===== src/rtl/uart_rx_byte.sv =====
// uart_rx_byte: 8N1 serial receiver that delivers each character to toUpper.
// It synchronises the asynchronous rx line, finds the start edge and samples
// every bit at its midpoint. Data arrives LSB first. A good byte is presented
// on byte_out together with a one-cycle byte_valid strobe. A bad stop bit
// gives a one-cycle frame_err pulse, and byte_out keeps its previous value.
// Build option: define UART_RX_PARITY_EN to add an even-parity bit after the
// data. The frame is then 11 bits long and parity_err is live.
`timescale 1ns/1ps

module uart_rx_byte #(
    parameter int unsigned CLKS_PER_BIT = 16
) (
    input  logic       clk,
    input  logic       rst_n,
    input  logic       rx,
    output logic [7:0] byte_out,
    output logic       byte_valid,
    output logic       frame_err,
    output logic       parity_err,
    output logic       busy
);

    localparam int unsigned CNT_W = $clog2(CLKS_PER_BIT);
    // The first sample lands half a bit after the start edge, at the middle of the start bit.
    localparam logic [CNT_W-1:0] HALF_LOAD = CNT_W'(CLKS_PER_BIT / 2 - 1);
    // Every later sample lands one full bit after the one before.
    localparam logic [CNT_W-1:0] FULL_LOAD = CNT_W'(CLKS_PER_BIT - 1);

    typedef enum logic [2:0] {
        ST_IDLE   = 3'd0,
        ST_START  = 3'd1,
        ST_DATA   = 3'd2,
        ST_STOP   = 3'd3
`ifdef UART_RX_PARITY_EN
        , ST_PARITY = 3'd4
`endif
    } state_e;

    // Synchroniser and edge-detect history
    logic sync1_q;
    logic rx_s_q;
    logic prev_s_q;

    // Frame engine state
    state_e           state_q,  state_d;
    logic [CNT_W-1:0] cnt_q,    cnt_d;
    logic [2:0]       idx_q,    idx_d;
    logic [7:0]       shift_q,  shift_d;
    logic [7:0]       byte_q,   byte_d;
    logic             valid_q,  valid_d;
    logic             ferr_q,   ferr_d;
`ifdef UART_RX_PARITY_EN
    logic             par_bad_q, par_bad_d;
    logic             perr_q,    perr_d;
`endif

    logic sample;
    logic start_edge;

    // The bit midpoint is reached when the tick counter runs out.
    assign sample     = (cnt_q == '0);
    // Start only on a real high-to-low edge. A line held low (break) cannot retrigger.
    assign start_edge = !rx_s_q && prev_s_q;

    // Two-flop synchroniser for the asynchronous line, plus one flop of history for edge detection.
    always_ff @(posedge clk or negedge rst_n) begin
        if (!rst_n) begin
            // NOTE: these reset to the idle-high line level, so releasing reset cannot fake a start edge.
            sync1_q  <= 1'b1;
            rx_s_q   <= 1'b1;
            prev_s_q <= 1'b1;
        end else begin
            // NOTE: all sequential state uses non-blocking assignments. Every flop then
            // updates from the same pre-edge values, whatever the statement order.
            sync1_q  <= rx;
            rx_s_q   <= sync1_q;
            prev_s_q <= rx_s_q;
        end
    end

    // Next-state logic: tick counting, bit capture and the end-of-frame verdict.
    always_comb begin
        // NOTE: every signal gets a default before the case statement. Paths that
        // do not assign a signal then hold or clear it, and no latch is inferred.
        state_d  = state_q;
        cnt_d    = cnt_q;
        idx_d    = idx_q;
        shift_d  = shift_q;
        byte_d   = byte_q;
        valid_d  = 1'b0;
        ferr_d   = 1'b0;
`ifdef UART_RX_PARITY_EN
        par_bad_d = par_bad_q;
        perr_d    = 1'b0;
`endif

        if (state_q != ST_IDLE) begin
            cnt_d = sample ? FULL_LOAD : cnt_q - CNT_W'(1);
        end

        case (state_q)
            ST_IDLE: begin
                if (start_edge) begin
                    state_d = ST_START;
                    cnt_d   = HALF_LOAD;
                end
            end

            ST_START: begin
                if (sample) begin
                    if (rx_s_q) begin
                        // The line is high again at the start-bit midpoint, so this was a glitch. Drop it silently.
                        state_d = ST_IDLE;
                    end else begin
                        state_d = ST_DATA;
                        idx_d   = 3'd0;
                    end
                end
            end

            ST_DATA: begin
                if (sample) begin
                    shift_d[idx_q] = rx_s_q;
                    if (idx_q == 3'd7) begin
`ifdef UART_RX_PARITY_EN
                        state_d = ST_PARITY;
`else
                        state_d = ST_STOP;
`endif
                    end else begin
                        idx_d = idx_q + 3'd1;
                    end
                end
            end

`ifdef UART_RX_PARITY_EN
            ST_PARITY: begin
                if (sample) begin
                    // Even parity: the XOR of the data and parity bits must be 0.
                    par_bad_d = (^shift_q) ^ rx_s_q;
                    state_d   = ST_STOP;
                end
            end
`endif

            ST_STOP: begin
                if (sample) begin
                    // Return to IDLE at the stop-bit midpoint. A start edge half a bit later is then caught.
                    state_d = ST_IDLE;
                    if (!rx_s_q) begin
                        // A low stop bit is a framing error. It takes priority over any parity result.
                        ferr_d = 1'b1;
`ifdef UART_RX_PARITY_EN
                    end else if (par_bad_q) begin
                        perr_d = 1'b1;
`endif
                    end else begin
                        byte_d  = shift_q;
                        valid_d = 1'b1;
                    end
                end
            end

            default: begin
                state_d = ST_IDLE;
            end
        endcase
    end

    // One register stage for the whole frame engine. The status pulses leave from flops.
    always_ff @(posedge clk or negedge rst_n) begin
        if (!rst_n) begin
            state_q <= ST_IDLE;
            cnt_q   <= '0;
            idx_q   <= 3'd0;
            shift_q <= 8'h00;
            byte_q  <= 8'h00;
            valid_q <= 1'b0;
            ferr_q  <= 1'b0;
`ifdef UART_RX_PARITY_EN
            par_bad_q <= 1'b0;
            perr_q    <= 1'b0;
`endif
        end else begin
            state_q <= state_d;
            cnt_q   <= cnt_d;
            idx_q   <= idx_d;
            shift_q <= shift_d;
            byte_q  <= byte_d;
            valid_q <= valid_d;
            ferr_q  <= ferr_d;
`ifdef UART_RX_PARITY_EN
            par_bad_q <= par_bad_d;
            perr_q    <= perr_d;
`endif
        end
    end

    assign byte_out   = byte_q;
    assign byte_valid = valid_q;
    assign frame_err  = ferr_q;
    assign busy       = (state_q != ST_IDLE);
`ifdef UART_RX_PARITY_EN
    assign parity_err = perr_q;
`else
    assign parity_err = 1'b0;
`endif

endmodule


===== config.mk =====
export PLATFORM = ihp-sg13g2
export DESIGN_NAME = uart_rx_byte
export DESIGN_NICKNAME = d
export VERILOG_FILES = /design/src/rtl/uart_rx_byte.sv
export SDC_FILE = /design/constraint.sdc
export NUM_CORES = 1
export LEC_CHECK = 0
export BUFFER_PORTS_ARGS = -buffer_cell sg13g2_buf_2
export CAP_MARGIN = 20
export CORE_MARGIN = 20
export CORE_UTILIZATION = 60
export DETAILED_ROUTE_END_ITERATION = 10
export PLACE_DENSITY_LB_ADDON = 0.12
export SLEW_MARGIN = 15
export SYNTH_ARGS = -nofsm -noshare
export SYNTH_HDL_FRONTEND = slang
export SYNTH_SLANG_ARGS = --single-unit

===== constraint.sdc =====
create_clock -name clk -period 2 [get_ports clk]
set_input_delay 0.3 -clock clk [delete_from_list [all_inputs] [get_ports clk]]
set_output_delay 0.3 -clock clk [all_outputs]
set_load 0.005 [all_outputs]

* Word level (Yosys, flattened, before mapping)
Index checks and enable logic that the tools add are counted.
Operators by class: $add $sub $neg 2, $lt $le $gt $ge 2, equality and inequality tests 11, multiplexer cells 25, reductions and logical operators 11
Operators by type and width (count):
- 3-bit 2-to-1 mux | 9
- 4-bit 2-to-1 mux | 4
- 2-bit != test, second input constant | 7
- 3-bit case mux with 4 select lines | 1
- 5-bit AND reduction | 2
- 8-bit bitwise mux | 1
- 1-bit 2-to-1 mux | 7
- 3-bit by 2-bit == test with 1-bit output, second input constant | 2
- 3-bit case mux with 2 select lines | 1
- 4-bit logical NOT | 1
- 3-bit by 4-bit less-than comparator with 1-bit output, second input constant | 1
- 4-bit by 1-bit subtractor with 4-bit output, second input constant | 1
- 3-bit by 1-bit adder with 3-bit output, second input constant | 1
- 1-bit demux with 3-bit select | 1
- 3-bit by 1-bit == test with 1-bit output, second input constant | 1
- 3-bit == test, second input constant | 1
- 3-bit by 1-bit greater-or-equal comparator with 1-bit output, second input constant | 1
- 3-bit logical NOT | 1
- 3-bit AND reduction | 1
- 3-bit nonzero test | 1
- 1-bit logical AND | 2
- 2-bit 2-to-1 mux | 1
- 2-bit AND reduction | 1
- 2-bit nonzero test | 1
- 1-bit logical NOT | 1
Storage, ports and cells: bits in registers 31, output and inout bits 12

* Longest topological paths before layout
depth after elaboration 5, gate-level depth with buffers 5, mapped depth without buffers 3

* Worst setup path before layout
No wires, ideal clock.
kind register to register, start register cnt_q[0], end register shift_q[5], arrival 0.862 ns, required time 1.878 ns, slack 1.016 ns, cell stages (with the launch flop) 6, buffers on the path 2, clock period less this slack 0.984 ns, cells stage by stage dfrbpq_1 > or4_1 > buf_4 > buf_16 > nor3_2 > mux2_1
On the way: longest elaborated chain between the ends 2
Ends and longest elaborated chain:
- from (decl) | line 46 | logic [CNT_W-1:0] cnt_q, cnt_d;
- from (signal assigned) | line 186 | cnt_q <= cnt_d;
- 4-bit logical NOT | line 61 | assign sample = (cnt_q == '0);
- 2-bit AND reduction (no source line)
- to (signal assigned) | line 188 | shift_q <= shift_d;
- to (decl) | line 48 | logic [7:0] shift_q, shift_d;
Every way passes these cells. A chain may end at the register's enable or synchronous reset.

* Final worst setup path
start register cnt_q[0], end register byte_q[6], in the netlist byte_out[6]
On the way: longest elaborated chain between the ends 2
Ends and longest elaborated chain:
- 4-bit logical NOT | line 61
- 3-bit AND reduction (no source line)
- to (signal assigned) | line 189 | byte_q <= byte_d;
- to (decl) | line 49 | logic [7:0] byte_q, byte_d;
Every way passes these cells.

==> flow_summary_export.csv <==
group,metric,value,unit
routing,detail_route.wl_per_cell,23.41,µm
floorplanning,rows,16,
logic_synthesis,synth-compound-area-share,0.05850,
logic_synthesis,synth_area_leaders,"dfrbpq_1, mux2_1, nor4_2, o21ai_1, nor3_2",
finish,n_fill_cell,185,
critical_path,startpoint_type,"flip-flop",
critical_path,critPathMaxFanout,8,
finish,n_antenna_cell,0,
sta,period_needed,1195,ps
global_routing,grt_max_degree,9,
global_routing,grt_pass1_wl,5580,µm
finish,drive_gt1_frac,0.2199,
floorplanning,start_util,0.6486,
clocking,cts_tree,"done",
pwr,ir_drop,3.474,mV
routing,drt-vias-per-instance,6.099,
critical_path,crit_family,"simple AND/OR/NAND/NOR gates",
finish,fin_util,0.6907,
critical_path,cp-end-kind,"flip-flop",
logic_synthesis,syn_nets,117,
clocking,path_clk_slew,50,ps
logic_synthesis,seq_area_frac_synth,0.5782,
critical_path,cp_cell_sequence,"or3_1, nor4_2, buf_1, mux2_1",
routing,remaining_drc_errors,0,
logic_synthesis,synthCells,114,
clocking,cts.path.max_buffers,2,
critical_path,critPathArrivalTime,1310,ps
clocking,cts_setup_buffers,0,
worst_hold_path,hp-class,"input port to flip-flop",
run,max_cap_viol_count,0,
logic_synthesis,synth_simple_gate_area_frac,0.1670,
logic_synthesis,ys_ff_latch,30,
clocking,cts_max_level,3,
global_routing,overflow,0,
sta,slew_headroom,0.8611,
global_routing,grt_usage,0.04916,
floorplanning,die-area,0.01104,mm²
placed_design,portBuffers,13,
clocking,cts_root_buf,"buf_2",
clocking,cts_hold_buf,0,
sta,clock_skew,6.378,ps
critical_path,crit_slowest_cell,"dfrbpq_1",
critical_path,crit_buf_inv,1,
finish,layout.nets,144,
global_routing,first_global_vias,922,
pwr,power.leakage,87.96,nW
placed_design,place_worst_setup_slack,818.7,ps
floorplanning,die_x,105.1,µm
logic_synthesis,syn_area,0.002542,mm²
sta,timing_hold_violations_final,0,
critical_path,crit_type,"flip-flop to flip-flop",
sta,worst_slack,805.0,ps
clocking,cts_buffers,9,
logic_synthesis,synth-xor-area-share,0.005710,
placed_design,dp.cells,130,
routing,drtIter0Drc,47,
outcome,status,"completed",
global_routing,antenna_found_initial,0,
finish,syn_to_final_growth,6.495,%
clocking,cts.sinks,30,
floorplanning,core-area,0.003919,mm²
routing,ant_nets,0,
pwr,powerDensity,515.3,mW/mm²
routing,firstDrtPassIters,2,
logic_synthesis,synthMuxAreaShare,0.1285,
sta,post-route-period-util,0.5975,
routing,wl,3301,µm
logic_synthesis,synth_top_area_frac,0.5782,
finish,stdcell_count,141,
floorplanning,die_h,105.1,µm
logic_synthesis,synth_cell_types,29,
sta,fin_tns_setup,0,ps
sta,setup_viol,0,
sta,max_freq,836.8,MHz
floorplanning,ios,15,
logic_synthesis,yosysTopAreaCell,"dfrbpq_1",
clocking,post_cts_resized,0,
sta,drv_slew,0,
logic_synthesis,yosys_warnings,1,
placed_design,gp_congestion,0.4677,
floorplanning,tap_cells,0,
sta,tightest_slew,348.4,ps
routing,vias,860,
logic_synthesis,synth_comb_area_leader,"simple AND/OR/NAND/NOR gates",
clocking,clock_latency,230,ps
critical_path,critical_path.max_stage_delay,240,ps
logic_synthesis,synth_area_per_cell,22.30,µm²
sta,rsz0062_at_grt,"false",
placed_design,dp_hpwl,2521,µm
critical_path,crit_required,2110,ps
sta,drv_fanout,0,
metrics by stage:
stage	power [mW]	instance area [µm²]	hold slack, ps
final	1.395	2707	171.7
after global routing	1.461	2707	149.5
after CTS	1.403	2707	160.4
after detailed placement	1.190	2615	191.8
after global placement	1.178	2615	186.3
after floorplan	1.163	2542	183.6
layout make-up:
cell class | instances | area [µm²] | share of cell area
flip-flops and latches | 30 | 1470 | 0.5429
multi-input cells | 70 | 914.5 | 0.3378
repair buffers | 23 | 190.5 | 0.07038
clock buffers | 9 | 81.65 | 0.03016
inverters | 6 | 32.66 | 0.01206
clock inverters | 2 | 10.89 | 0.004021
tie cells | 1 | 7.258 | 0.002681
power by group:
group,internal [mW],switching [mW]
combinational,0.0926,0.124
clock,0.0907,0.126
sequential,0.910,0.0516
total,1.09,0.302
per-layer routing:
layer / vias to the layer above / routed length, µm / global-route usage
Metal5: - / 0 / 0
Metal4: 0 / 52 / 0.001801
Metal2: 371 / 1785 / 0.1243
Metal1: 479 / - / -
Metal3: 10 / 1463 / 0.07703
state kept, by name, summed over array words and instances, names as in the netlist, 2 cells and up:
register / count
idx_q: 3
shift_q: 8
state_q: 2
byte_out: 8
cnt_q: 4
synth_stat cells:
cell	instances
dfrbpq_1	30
mux2_1	18
o21ai_1	8
inv_1	6
nand2_1	6
nor4_2	5
nand2b_1	4
a21oi_1	3
buf_2	3
nor3_2	3
nor4_1	3
or2_1	3
a22oi_1	2
nand3b_1	2
nor2_1	2
nor3_1	2
or3_1	2
a21o_1	1
a221oi_1	1
buf_1	1
buf_16	1
buf_4	1
buf_8	1
nand3_1	1
nor2_2	1
nor2b_1	1
or4_1	1
tielo	1
xor2_1	1
logic make-up (layout without fill, tap and decap cells):
group	Yosys count	after routing
XOR/XNOR	1	1
multiplexers	18	18
AO/OA/AOI/OAI	15	15
flip-flops	30	30
buffers and inverters	13	40
AND/OR/NAND/NOR	36	36
other	1	1
placed cells by master, fill, tap and decap left out, types with 3 or more instances in the layout:
cell type / synthesis / final
a21oi_1: 3 / 3
buf_1: 1 / 10
buf_2: 3 / 22
dfrbpq_1: 30 / 30
inv_1: 6 / 8
mux2_1: 18 / 18
nand2_1: 6 / 6
nand2b_1: 4 / 4
nor3_2: 3 / 3
nor4_1: 3 / 3
nor4_2: 5 / 5
o21ai_1: 8 / 8
or2_1: 3 / 3
path summary, 6_finish.rpt:
check / from / end / slack, ps / cells past startpoint
min in group asynchronous: rst_n / idx_q[1]$_DFFE_PN0P_ / 240 / 1
hold / removal: rx / sync1_q$_DFF_PN1_ / 170 / 2
hold reg to reg: sync1_q$_DFF_PN1_ / rx_s_q$_DFF_PN1_ / 200 / 0
setup reg to reg: cnt_q[0]$_DFF_PN0_ / byte_out[6]$_DFFE_PN0P_ / 800 / 4
setup / recovery: cnt_q[0]$_DFF_PN0_ / byte_out[6]$_DFFE_PN0P_ / 800 / 4
max in group asynchronous: rst_n / shift_q[0]$_DFFE_PN0P_ / 1250 / 3
Note: power is estimated with default switching activity, not from simulation.
